## config.mk

```make
export PLATFORM = ihp-sg13g2
export DESIGN_NAME = multicycle_control_unit
export DESIGN_NICKNAME = d
export VERILOG_FILES = /design/src/rtl/multicycle_control_unit.sv
export SDC_FILE = /design/constraint.sdc
export NUM_CORES = 1
export LEC_CHECK = 0
export CORE_MARGIN = 20
export CORE_UTILIZATION = 45
export DETAILED_ROUTE_END_ITERATION = 7
export DONT_BUFFER_PORTS = 1
export GPL_ROUTABILITY_DRIVEN = 1
export PLACE_DENSITY = 0.63
export SYNTH_ARGS = -nofsm -noshare
export SYNTH_HDL_FRONTEND = slang
export SYNTH_SLANG_ARGS = --single-unit
```

## constraint.sdc

```tcl
create_clock -name clk -period 1.4 [get_ports clk]
set_clock_uncertainty 0.05 [all_clocks]
set_input_delay 0.14 -clock clk [delete_from_list [all_inputs] [get_ports clk]]
set_output_delay 0.14 -clock clk [all_outputs]
set_load 0.005 [all_outputs]
```

## src/rtl/multicycle_control_unit.sv

```systemverilog
// Multi-cycle RV32I control FSM: sequences fetch/decode/execute/memory/writeback,
// traps illegal opcodes and counts retired instructions.
module multicycle_control_unit #(
    parameter int ALUOP_W  = 2,
    parameter int MEM_WAIT = 1,
    parameter int CNT_W    = 16
) (
    input  logic               clk,
    input  logic               reset,
    input  logic [6:0]         opcode,
    input  logic               zero,
    input  logic               mem_ready,
    output logic               PCWrite,
    output logic               IRWrite,
    output logic               IorD,
    output logic               MemRead,
    output logic               MemWrite,
    output logic               MemToReg,
    output logic               RegWrite,
    output logic               PCSrc,
    output logic [1:0]         ALUSrcA,
    output logic [1:0]         ALUSrcB,
    output logic [ALUOP_W-1:0] ALUOp,
    output logic [3:0]         state,
    output logic               illegal,
    output logic [CNT_W-1:0]   retired
);

    typedef enum logic [3:0] {
        S_FETCH  = 4'd0,
        S_DECODE = 4'd1,
        S_MEMADR = 4'd2,
        S_MEMRD  = 4'd3,
        S_MEMWB  = 4'd4,
        S_MEMWR  = 4'd5,
        S_EXEC_R = 4'd6,
        S_EXEC_I = 4'd7,
        S_ALUWB  = 4'd8,
        S_BRANCH = 4'd9,
        S_TRAP   = 4'd10
    } state_e;

    typedef enum logic [2:0] {
        C_LOAD,
        C_STORE,
        C_RTYPE,
        C_IALU,
        C_BRANCH,
        C_BAD
    } cls_e;

    state_e             state_q, state_d;
    logic [CNT_W-1:0]   retired_q, retired_d;
    cls_e               cls;
    logic               rdy;
    logic               retire;

    assign rdy = (MEM_WAIT != 0) ? mem_ready : 1'b1;

    always_comb begin
        cls = C_BAD;
        if (opcode[1:0] == 2'b11 && opcode[3:2] == 2'b00) begin
            case (opcode[6:4])
                3'b000:  cls = C_LOAD;
                3'b010:  cls = C_STORE;
                3'b011:  cls = C_RTYPE;
                3'b001:  cls = C_IALU;
                3'b110:  cls = C_BRANCH;
                default: cls = C_BAD;
            endcase
        end
    end

    always_ff @(posedge clk or negedge reset) begin
        if (!reset) begin
            state_q   <= S_FETCH;
            retired_q <= '0;
        end else begin
            state_q   <= state_d;
            retired_q <= retired_d;
        end
    end

    always_comb begin
        state_d = state_q;
        retire  = 1'b0;
        case (state_q)
            S_FETCH: if (rdy) state_d = S_DECODE;
            S_DECODE: begin
                case (cls)
                    C_LOAD, C_STORE: state_d = S_MEMADR;
                    C_RTYPE:         state_d = S_EXEC_R;
                    C_IALU:          state_d = S_EXEC_I;
                    C_BRANCH:        state_d = S_BRANCH;
                    default:         state_d = S_TRAP;
                endcase
            end
            S_MEMADR: begin
                case (cls)
                    C_LOAD:  state_d = S_MEMRD;
                    C_STORE: state_d = S_MEMWR;
                    default: state_d = S_TRAP;
                endcase
            end
            S_MEMRD: if (rdy) state_d = S_MEMWB;
            S_MEMWB: begin
                state_d = S_FETCH;
                retire  = 1'b1;
            end
            S_MEMWR: begin
                if (rdy) begin
                    state_d = S_FETCH;
                    retire  = 1'b1;
                end
            end
            S_EXEC_R, S_EXEC_I: state_d = S_ALUWB;
            S_ALUWB, S_BRANCH: begin
                state_d = S_FETCH;
                retire  = 1'b1;
            end
            S_TRAP:  state_d = S_TRAP;
            default: state_d = S_TRAP;
        endcase
        retired_d = retire ? retired_q + CNT_W'(1) : retired_q;
    end

    logic [1:0] aluop2;

    always_comb begin
        PCWrite  = 1'b0;
        IRWrite  = 1'b0;
        IorD     = 1'b0;
        MemRead  = 1'b0;
        MemWrite = 1'b0;
        MemToReg = 1'b0;
        RegWrite = 1'b0;
        PCSrc    = 1'b0;
        ALUSrcA  = 2'b00;
        ALUSrcB  = 2'b00;
        aluop2   = 2'b00;
        illegal  = 1'b0;
        case (state_q)
            S_FETCH: begin
                MemRead = 1'b1;
                ALUSrcB = 2'b01;
                IRWrite = rdy;
                PCWrite = rdy;
            end
            S_DECODE: begin
                ALUSrcA = 2'b01;
                ALUSrcB = 2'b10;
            end
            S_MEMADR: begin
                ALUSrcA = 2'b10;
                ALUSrcB = 2'b10;
            end
            S_MEMRD: begin
                IorD    = 1'b1;
                MemRead = 1'b1;
            end
            S_MEMWB: begin
                RegWrite = 1'b1;
                MemToReg = 1'b1;
            end
            S_MEMWR: begin
                IorD     = 1'b1;
                MemWrite = 1'b1;
            end
            S_EXEC_R: begin
                ALUSrcA = 2'b10;
                aluop2  = 2'b10;
            end
            S_EXEC_I: begin
                ALUSrcA = 2'b10;
                ALUSrcB = 2'b10;
                aluop2  = 2'b11;
            end
            S_ALUWB: RegWrite = 1'b1;
            S_BRANCH: begin
                ALUSrcA = 2'b10;
                aluop2  = 2'b01;
                PCSrc   = 1'b1;
                PCWrite = zero;
            end
            S_TRAP:  illegal = 1'b1;
            default: illegal = 1'b0;
        endcase
        // Asserting reset silences every enable at once, not at the next edge
        if (!reset) begin
            PCWrite  = 1'b0;
            IRWrite  = 1'b0;
            IorD     = 1'b0;
            MemRead  = 1'b0;
            MemWrite = 1'b0;
            MemToReg = 1'b0;
            RegWrite = 1'b0;
            PCSrc    = 1'b0;
            ALUSrcA  = 2'b00;
            ALUSrcB  = 2'b00;
            aluop2   = 2'b00;
            illegal  = 1'b0;
        end
        ALUOp = ALUOP_W'(aluop2);
    end

    assign state   = state_q;
    assign retired = retired_q;

endmodule

```

After elaboration in Yosys (flattened, before gate mapping)
Cells that the tools add are included.

cells by class
  add/subtract/negate cells = 1
  reduce and logical (&&, ||, !) cells = 14
  eq/ne operators = 22
  mux-type cells = 34

operators with widths
  cell                     number
  $pmux W4 S7              1
  $mux W1                  18
  $add A16 B1 Y16 const B  1
  $eq A4 B3 Y1 const B     4
  $pmux W4 S4              1
  $pmux W3 S5              1
  $eq A3 B2 Y1 const B     4
  $eq A4 B4 Y1 const B     3
  $mux W4                  3
  $reduce_or A2 Y1         5
  $eq A4 B2 Y1 const B     2
  $pmux W2 S2              2
  $pmux W4 S2              1
  $eq A3 B1 Y1 const B     2
  $eq A3 B3 Y1 const B     2
  $logic_not A3 Y1         2
  $mux W2                  3
  $ne A2 B2 Y1 const B     3
  $pmux W2 S3              1
  $reduce_or A3 Y1         2
  $eq A4 B1 Y1 const B     1
  $logic_not A4 Y1         1
  $pmux W1 S2              2
  $reduce_or A4 Y1         1
  other kinds (5)          5

word-level totals
  word-level logic and storage cells = 73
  flip-flop bits (word level) = 20

Depth between registers and ports, before layout
Gate-level depths: netlist of the first run.

  depth in word-level cells = 7
  mapped depth = 6
  gate-level depth less buffers = 4

Least setup slack after synthesis of the first run
Ideal clock, no wire load.

  path type = reg-to-reg
  start = register state_q[2], in the netlist state[2]
  end = register retired_q[10], in the netlist retired[10]
  stages on the path, launching flop included = 6
  data arrival time = 0.803 ns
  path slack = 0.424 ns
  required time = 1.227 ns
  path buffers = 1
  cells stage by stage = dfrbpq_1 nor2b_2 a21oi_2 buf_8 nor3_2 xor2_1

on the way
  word-level cells in the longest chain between the ends = 3

RTL lines
  element                                       RTL line  source
  start, declared                               52        state_e state_q, state_d;
  start signal, assigned                        79        state_q <= state_d;
  $eq A4 B4 Y1 or $eq A4 B3 Y1 (tied branches)  87        case (state_q)
  $reduce_or A3 Y1 (no line)                    --
  $pmux W1 S2 *                                 87
  end signal, assigned                          80        retired_q <= retired_d;
  end, declared                                 53        logic [CNT_W-1:0] retired_q, retired_d;

Every way passes the cells marked *; elsewhere a longest branch is shown, timed or not.
A chain may end at the register's enable or synchronous reset.

Final worst setup path of the first run
  start = register state_q[0], in the netlist state[0]
  end = output port ALUSrcA[1]

on the way
  word-level cells in the longest chain between the ends = 4

RTL lines
  element                                     RTL line  source
  $eq A4 B2 Y1, or another cell as far along  142       case (state_q)
  $reduce_or A4 Y1 (no line)                  --
  $pmux W2 S2 *                               142
  $mux W2 *                                   189       if (!reset) begin
  end, declared                               21        output logic [1:0] ALUSrcA,

Marks and branches as above.

==> impl_metrics.env, run 1 <==
export IMPL_first_pass_iters=4
export IMPL_finalWorstSetupSlack_ns=0.123
export IMPL_reg2reg_from="retired[4]$_DFFE_PN0P_"
export IMPL_p_total_mw=2.10
export IMPL_p_per_area_nw_per_um2=786
export IMPL_antenna_found_initial=0
export IMPL_setup_tns_ns=0
export IMPL_slew_violations=0
export IMPL_yosysMostFrequentCell="dfrbpq_1"
export IMPL_fp_dieArea_um2=13300
export IMPL_synth_comb_area_leader="simple AND/OR/NAND/NOR gates"
export IMPL_cts_buffer_depth=2
export IMPL_synthFlopType="dfrbpq_1"
export IMPL_design_area_um2=2670
export IMPL_p_sw_mw=0.692
export IMPL_overflow=0
export IMPL_drv_cap=0
export IMPL_ff2ff_path_depth=5
export IMPL_max_freq_mhz=783
export IMPL_cp_required_ns=1.21
export IMPL_rr_endpoint="retired[9]$_DFFE_PN0P_"
export IMPL_cts_sinks=20
export IMPL_power_internal_mw=1.41
export IMPL_drv_fanout=0
export IMPL_fin_util=0.497
export IMPL_synth_area_um2=2560
export IMPL_violations="negative hold slack"
export IMPL_num_vias=1213
export IMPL_dp_cells=172
export IMPL_end_kind="output port"
export IMPL_avgSynthCellArea_um2=15.4
export IMPL_final_cells=180
export IMPL_cts_tree="built"
export IMPL_place_ws_ns=0.228
export IMPL_cts_buffers=5
export IMPL_start_util=0.476
export IMPL_ios=46
export IMPL_drtIter0Drc=113
export IMPL_place_hpwl_um=4020
export IMPL_antennaDiodeCount=0
export IMPL_gp_congestion=0.547
export IMPL_ir_drop_v=0.00392
export IMPL_pwr_share_clk=0.117
export IMPL_fillers=318
export IMPL_routed_wl_um=5020
export IMPL_synth_cells=166
export IMPL_grt_max_degree=26
export IMPL_start_kind="register"
export IMPL_clkLatencyLatePin_ns=0.19
export IMPL_placedInstanceArea_um2=2540
export IMPL_timing_hold_ws_ns=-0.000776
export IMPL_final_nets=193
export IMPL_sw_frac_of_total=0.329
export IMPL_drc=0
export IMPL_status="finished, violations left"
export IMPL_syn2layout_area_growth_pct=4.39
export IMPL_crit_path_end="ALUSrcA[1]"
export IMPL_timing_slew_headroom=0.907
export IMPL_comb_power_share=0.350
export IMPL_pwr_share_seq=0.533
export IMPL_path_clk_slew_ns=0.04
export IMPL_synth_compound_area_frac=0.0828
export IMPL_r2r_slack_ns=0.21
export IMPL_worstSetupStartpoint="state[0]$_DFFE_PN0P_"
export IMPL_fp_dieW_um=115
export IMPL_vias_per_cell=6.74
export IMPL_hold_viol=1
export IMPL_cp_max_fo=7
export IMPL_cts_root_buffer="buf_4"
export IMPL_io_buffers=0
export IMPL_synth_top_area_frac=0.383
export IMPL_yosysTopAreaCell="dfrbpq_1"
export IMPL_die_height_um=115
export IMPL_synthTopCellsByArea="dfrbpq_1 38%, xor2_1 7.4%, nor2_1 4.8%"
export IMPL_arrival_ns=1.09
export IMPL_synth_seq_area_share=0.383
export IMPL_tightest_slew_ns=0.232
export IMPL_power_leakage_nw=179
export IMPL_ys_seq_elements=20
export IMPL_path_class="reg -> out"
export IMPL_yosysUniqueCellTypes=34
export IMPL_syn_nets=177
export IMPL_taps=0
export IMPL_period_needed_ns=1.28
export IMPL_synthMuxAreaShare=0.00709
export IMPL_track_usage=0.0532
export IMPL_ant_nets=0
export IMPL_wl_per_cell_um=27.9
export IMPL_core_um2=5380
export IMPL_rows=19
export IMPL_synth_xor_area_share=0.0964
export IMPL_grt_pass1_vias=1190
export IMPL_synth_simple_area_share=0.355
export IMPL_fin_crit_sh=0.912
export IMPL_setup_viol=0
export IMPL_htreeDepth=2
export IMPL_hold_class="in -> async"
export IMPL_drive_above_1_share=0.144
export IMPL_synthTopCellsByCount="20 x dfrbpq_1, 17 x nor2_1, 13 x xor2_1"
export IMPL_grt_pass1_wl_um=7920
export IMPL_synth_warnings=1
==> worst max-delay path, stage by stage, from the launching register on <==
cell and delay [ns]:
dfrbpq_1 0.24, buf_2 0.14, buf_1 0.11, inv_1 0.11, nor2_1 0.12, nand2b_1 0.08, a21oi_1 0.10
==> sequential cells by signal, summed over array words and instances, names as in the netlist <==
register,flops
retired,16
state,4
==> power by group through the flow <==
stage | clock network [mW] | logic, mW | registers, mW
after floorplan | 0 | 0.632 | 1.09
after CTS | 0.254 | 0.712 | 1.13
after global placement | 0 | 0.697 | 1.13
final | 0.246 | 0.736 | 1.12
after global routing | 0.269 | 0.828 | 1.15
after detailed placement | 0 | 0.710 | 1.14
==> layer usage <==
metal / track usage / wire length, um / part of all wire / vias to the layer above
Metal2: 0.138 / 2720 / 0.54 / 566
Metal1: - / - / - / 616
Metal5: 0 / 0 / 0 / -
Metal3: 0.0787 / 2160 / 0.43 / 31
Metal4: 0.00423 / 140 / 0.028 / 0
==> logic make-up after synthesis <==
logic type                count (synthesis)
muxes                                     1
DFF                                      20
xor gates and xnor gates                 17
and+or+nand+nor                          89
AOI/OAI and AO/OA                        20
buffers and inverters                    19
==> layout make-up <==
type / count / area (um2) / share of cell area
clock buffer: 5 / 72.6 / 0.0272
multi-input combinational: 127 / 1390 / 0.521
timing repair buffer: 17 / 156 / 0.0584
inverter: 11 / 70.8 / 0.0265
sequential: 20 / 980 / 0.367
==> cell usage in the layout, fill, tap and decap left out, drive strengths merged, types with 7 or more instances in the layout <==
master,n
buf,19
dfrbpq,20
inv,11
nand2,12
nand4,7
nor2,17
nor2b,9
nor3,14
xor2,13
==> worst min path at each step <==
stage	from	end	slack, ns
global route	reset	retired[1]$_DFFE_PN0P_	0.002
CTS	reset	retired[14]$_DFFE_PN0P_	0.0001
finish	reset	retired[1]$_DFFE_PN0P_	-0.0008
floorplan	reset	retired[0]$_DFFE_PN0P_	0.19
detailed placement	reset	retired[12]$_DFFE_PN0P_	0.20
global placement	reset	retired[13]$_DFFE_PN0P_	0.20
==> repair_timing <==
item / 4_1_cts / 5_1_grt
endpoints found under the hold margin: 0 / 3
setup buffers: 0 / 0
hold buffers: 0 / 3
setup endpoints to repair: 0 / 5
resized for setup: 0 / 4
Power figures use the tool's default switching activity.
==> run 2, diff against run 1 <==
Settings changed: CORE_UTILIZATION 45 to 63, PLACE_DENSITY 0.63 to 0.83.
==> impl_metrics.env, run 2 (synthesis results as in run 1) <==
export IMPL_rows=16
export IMPL_hold_class="in -> reg"
export IMPL_pwr_share_seq=0.539
export IMPL_comb_power_share=0.371
export IMPL_overflow=0
export IMPL_taps=0
export IMPL_power_internal_mw=1.37
export IMPL_arrival_ns=1.07
export IMPL_syn2layout_area_growth_pct=4.68
export IMPL_p_per_area_nw_per_um2=774
export IMPL_start_util=0.668
export IMPL_sw_frac_of_total=0.339
export IMPL_end_kind="output port"
export IMPL_drtIter0Drc=100
export IMPL_ff2ff_path_depth=5
export IMPL_worstSetupStartpoint="state[3]$_DFFE_PN0P_"
export IMPL_clkLatencyLatePin_ns=0.19
export IMPL_drv_cap=0
export IMPL_slew_violations=0
export IMPL_wl_per_cell_um=27.4
export IMPL_cts_buffer_depth=2
export IMPL_place_ws_ns=0.205
export IMPL_routed_wl_um=4990
export IMPL_antenna_found_initial=0
export IMPL_first_pass_iters=4
export IMPL_cts_buffers=5
export IMPL_antennaDiodeCount=0
export IMPL_finalWorstSetupSlack_ns=0.141
export IMPL_ant_nets=0
export IMPL_drv_fanout=0
export IMPL_fin_crit_sh=0.900
export IMPL_timing_slew_headroom=0.905
export IMPL_die_height_um=104
export IMPL_cts_tree="built"
export IMPL_period_needed_ns=1.26
export IMPL_path_class="reg -> out"
export IMPL_start_kind="register"
export IMPL_status="complete, no violations"
export IMPL_cts_sinks=20
export IMPL_layout_commonest_cell="dfrbpq_1"
export IMPL_setup_tns_ns=0
export IMPL_rsz0062_at_grt="no"
export IMPL_reg2reg_from="retired[4]$_DFFE_PN0P_"
export IMPL_final_nets=195
export IMPL_ir_drop_v=0.00425
export IMPL_io_buffers=0
export IMPL_path_clk_slew_ns=0.06
export IMPL_rr_endpoint="retired[10]$_DFFE_PN0P_"
export IMPL_setup_viol=0
export IMPL_track_usage=0.0679
export IMPL_vias_per_cell=6.87
export IMPL_max_freq_mhz=794
export IMPL_htreeDepth=2
export IMPL_cp_required_ns=1.21
export IMPL_grt_pass1_vias=1231
export IMPL_largest_reg_flops=16
export IMPL_fp_dieArea_um2=10800
export IMPL_fp_dieW_um=104
export IMPL_layout_common_cells="19 x dfrbpq_1, 16 x nor2_1, 14 x buf_1, 13 x xor2_1, 11 x nand2_1"
export IMPL_gp_congestion=0.530
export IMPL_crit_path_end="IorD"
export IMPL_core_um2=3830
export IMPL_drc=0
export IMPL_hold_viol=0
export IMPL_grt_max_degree=16
export IMPL_tightest_slew_ns=0.239
export IMPL_p_sw_mw=0.702
export IMPL_cts_root_buffer="buf_2"
export IMPL_cts_setup_buffers=0
export IMPL_power_leakage_nw=82.1
export IMPL_place_hpwl_um=3920
export IMPL_r2r_slack_ns=0.20
export IMPL_drive_above_1_share=0.154
export IMPL_num_vias=1250
export IMPL_grt_pass1_wl_um=7980
export IMPL_cp_max_fo=8
export IMPL_pwr_share_clk=0.090
export IMPL_ios=46
==> run 2: worst max-delay path, cell delays in order, from the launching register on <==
cell	delay (ns)
dfrbpq_1	0.24
buf_1	0.19
buf_1	0.20
nand2b_1	0.12
nor2_1	0.04
and2_1	0.09
==> run 2: routing by layer <==
metal   up-vias  share of wire  GRT usage  wire [um]
Metal4        0          0.053          0        267
Metal1      622              -          -          -
Metal3       49           0.42      0.100       2110
Metal2      579           0.52      0.182       2620
Metal5        -              0          0          0
==> run 2: power groups by stage <==
stage          clock network (mW)  logic, mW  registers, mW
3_5_place_dp                    0      0.743           1.13
6_report                    0.186      0.770           1.12
3_3_place_gp                    0      0.709           1.12
2_1_floorplan                   0      0.632           1.09
4_1_cts                     0.189      0.761           1.12
5_1_grt                     0.212      0.859           1.14
==> run 2: layout make-up <==
| cell class | instances | area (um2) |
|---|---|---|
| clock buffer | 5 | 45.4 |
| fill | 196 | 1150 |
| inverter | 11 | 70.8 |
| multi-input combinational | 127 | 1400 |
| sequential | 20 | 982 |
| timing repair buffer | 19 | 181 |
==> run 2: how the worst min path moves through the flow <==
stage / startpoint / endpoint / slack (ns) / depth (start not counted)
5_1_grt: opcode[4] / state[3]$_DFFE_PN0P_ / 0.04 / 2
4_1_cts: opcode[4] / state[3]$_DFFE_PN0P_ / 0.05 / 2
2_1_floorplan: reset / retired[0]$_DFFE_PN0P_ / 0.19 / 0
6_report: opcode[4] / state[3]$_DFFE_PN0P_ / 0.07 / 2
3_5_place_dp: reset / retired[11]$_DFFE_PN0P_ / 0.20 / 0
3_3_place_gp: reset / retired[14]$_DFFE_PN0P_ / 0.20 / 0
==> run 2: through the flow <==
stage | cells | instance area (um2) | total power, mW | hold WS (ns) | utilization
after global routing | 182 | 2680 | 2.21 | 0.0411 | 0.699
after floorplan | 166 | 2560 | 1.72 | 0.187 | -
after detailed placement | 173 | 2570 | 1.87 | 0.196 | 0.670
final | 182 | 2680 | 2.07 | 0.0653 | 0.699
after CTS | 180 | 2650 | 2.07 | 0.0545 | 0.691
after global placement | 173 | 2570 | 1.83 | 0.198 | 0.670
==> run 2: timing repair <==
item,CTS,global route
hold buffers,2,0
setup endpoints to repair,1,4
hold endpoints to repair,15,0
gates resized for setup,1,4
==> run 3, diff against run 2 <==
==> constraint.sdc (replaced) <==
create_clock -name clk -period 1.4 [get_ports clk]
set_clock_uncertainty 0.05 [all_clocks]
set_input_delay 0.21 -clock clk [delete_from_list [all_inputs] [get_ports clk]]
set_output_delay 0.21 -clock clk [all_outputs]
set_load 0.005 [all_outputs]
==> impl_metrics.env, run 3 (synthesis results as in run 1) <==
export IMPL_taps=0
export IMPL_fp_dieW_um=104
export IMPL_p_per_area_nw_per_um2=776
export IMPL_path_clk_slew_ns=0.06
export IMPL_routed_wl_um=4710
export IMPL_grt_pass1_wl_um=7550
export IMPL_worstSetupStartpoint="state[1]$_DFFE_PN0P_"
export IMPL_syn2layout_area_growth_pct=2.27
export IMPL_wl_per_cell_um=26.3
export IMPL_num_vias=1211
export IMPL_track_usage=0.0629
export IMPL_fp_dieArea_um2=10800
export IMPL_clkLatencyLatePin_ns=0.19
export IMPL_wl_metal4_um=128
export IMPL_ir_drop_v=0.00524
export IMPL_cts_root_buffer="buf_2"
export IMPL_htreeDepth=2
export IMPL_path_delay_family="simple AND/OR/NAND/NOR gates"
export IMPL_grt_pass1_vias=1172
export IMPL_fin_crit_sh=0.918
export IMPL_path_class="reg -> out"
export IMPL_period_needed_ns=1.28
export IMPL_reg2reg_from="retired[4]$_DFFE_PN0P_"
export IMPL_cts_hold_repair_buffers=0
export IMPL_slew_violations=0
export IMPL_cp_num_cells=4
export IMPL_end_kind="output port"
export IMPL_status="complete, no violations"
export IMPL_timing_hold_ws_ns=0.0631
export IMPL_wirelength_metal2_um=2530
export IMPL_antennaDiodeCount=0
export IMPL_start_kind="register"
export IMPL_cts_buffers=5
export IMPL_vias_per_cell=6.77
export IMPL_drv_fanout=0
export IMPL_layout_commonest_cell="dfrbpq_1"
export IMPL_rsz0062_at_grt="no"
export IMPL_setup_tns_ns=0
export IMPL_cts_setup_buffers=0
export IMPL_tightest_slew_ns=0.206
export IMPL_crit_chain="buf_2 > nor3_1 > and3_1 > a21o_1"
export IMPL_hold_viol=0
export IMPL_place_hpwl_um=3790
export IMPL_drc=0
export IMPL_drtIter0Drc=75
export IMPL_drive_above_1_share=0.162
export IMPL_ant_nets=0
export IMPL_arrival_ns=1.02
export IMPL_largest_reg_flops=16
export IMPL_final_nets=192
export IMPL_ios=46
export IMPL_layout_common_cells="19 x dfrbpq_1, 16 x nor2_1, 13 x xor2_1, 12 x buf_1, 11 x nand2_1"
export IMPL_critical_path_max_stage_delay_ns=0.23
export IMPL_drv_cap=0
export IMPL_cp_slowest_cell="dfrbpq_2"
export IMPL_overflow=0
export IMPL_core_um2=3830
export IMPL_ff2ff_path_depth=5
export IMPL_grt_max_degree=26
export IMPL_cp_max_fo=7
export IMPL_io_buffers=0
export IMPL_die_height_um=104
export IMPL_start_util=0.668
export IMPL_cts_tree="built"
export IMPL_hold_class="in -> async"
export IMPL_antenna_found_initial=0
export IMPL_routed_top_layer="Metal4"
export IMPL_power_leakage_nw=88.5
export IMPL_metal3_length_um=2050
export IMPL_first_pass_iters=4
export IMPL_max_freq_mhz=778
export IMPL_rows=16
export IMPL_fin_util=0.683
export IMPL_cts_sinks=20
export IMPL_timing_slew_headroom=0.918
export IMPL_setup_viol=0
export IMPL_cp_num_buf_inv=1
export IMPL_cts_buffer_depth=2
export IMPL_cp_required_ns=1.14
export IMPL_gp_congestion=0.526
## run 3: changes by cell type in the layout (fill, tap and decap cells not counted), sizes merged
cell and change:
buf -1, dlygate4sd3 -2
## run 3: timing repair
item                       4_1_cts  5_1_grt
setup endpoints to repair        1        6
cloned                           0        0
resized for setup                1        4
hold endpoints to repair         0        0
## run 3: report_power, final
part | internal [mW] | total [mW] | switching (mW)
Clock | 0.0709 | 0.182 | 0.112
Combinational | 0.300 | 0.735 | 0.436
Sequential | 0.984 | 1.11 | 0.131
## run 3: area by class of cell
class,count,area [um2]
fillers,185,1210
repair buffers,16,123
flip-flops and latches,20,982
inverters,11,70.8
clock buffers,5,45.4
multi-input cells,127,1400
## run 3: metrics by stage
| step | instances | total power, mW | setup WS, ns | cell area [um2] |
|---|---|---|---|---|
| after floorplan | 166 | 1.72 | 0.377 | 2560 |
| after global placement | 174 | 1.82 | 0.241 | 2560 |
| after detailed placement | 174 | 1.85 | 0.189 | 2560 |
| after CTS | 179 | 2.03 | 0.0505 | 2610 |
| after global routing | 179 | 2.16 | 0.00575 | 2620 |
| final | 179 | 2.03 | 0.115 | 2620 |
## run 3: final timing paths
check	endpoint	slack [ns]
min in group clk	state[3]$_DFFE_PN0P_	0.14
worst max-delay path	PCWrite	0.12
worst min-delay path	retired[15]$_DFFE_PN0P_	0.06
max in group asynchronous	retired[8]$_DFFE_PN0P_	1.21
worst max register to register	retired[9]$_DFFE_PN0P_	0.18
worst min register to register	retired[15]$_DFFE_PN0P_	0.25
## run 3: metal layers
layer,global-route usage,up-vias
Metal5,0,-
Metal4,0,0
Metal3,0.0956,28
Metal2,0.165,570
Metal1,-,613
## run 3: worst reg2reg max path: stages (launching register included)
cell      delay, ns
dfrbpq_1       0.24
nand3_1        0.12
or4_1          0.31
buf_1          0.16
nor3_2         0.10
xor2_1         0.12
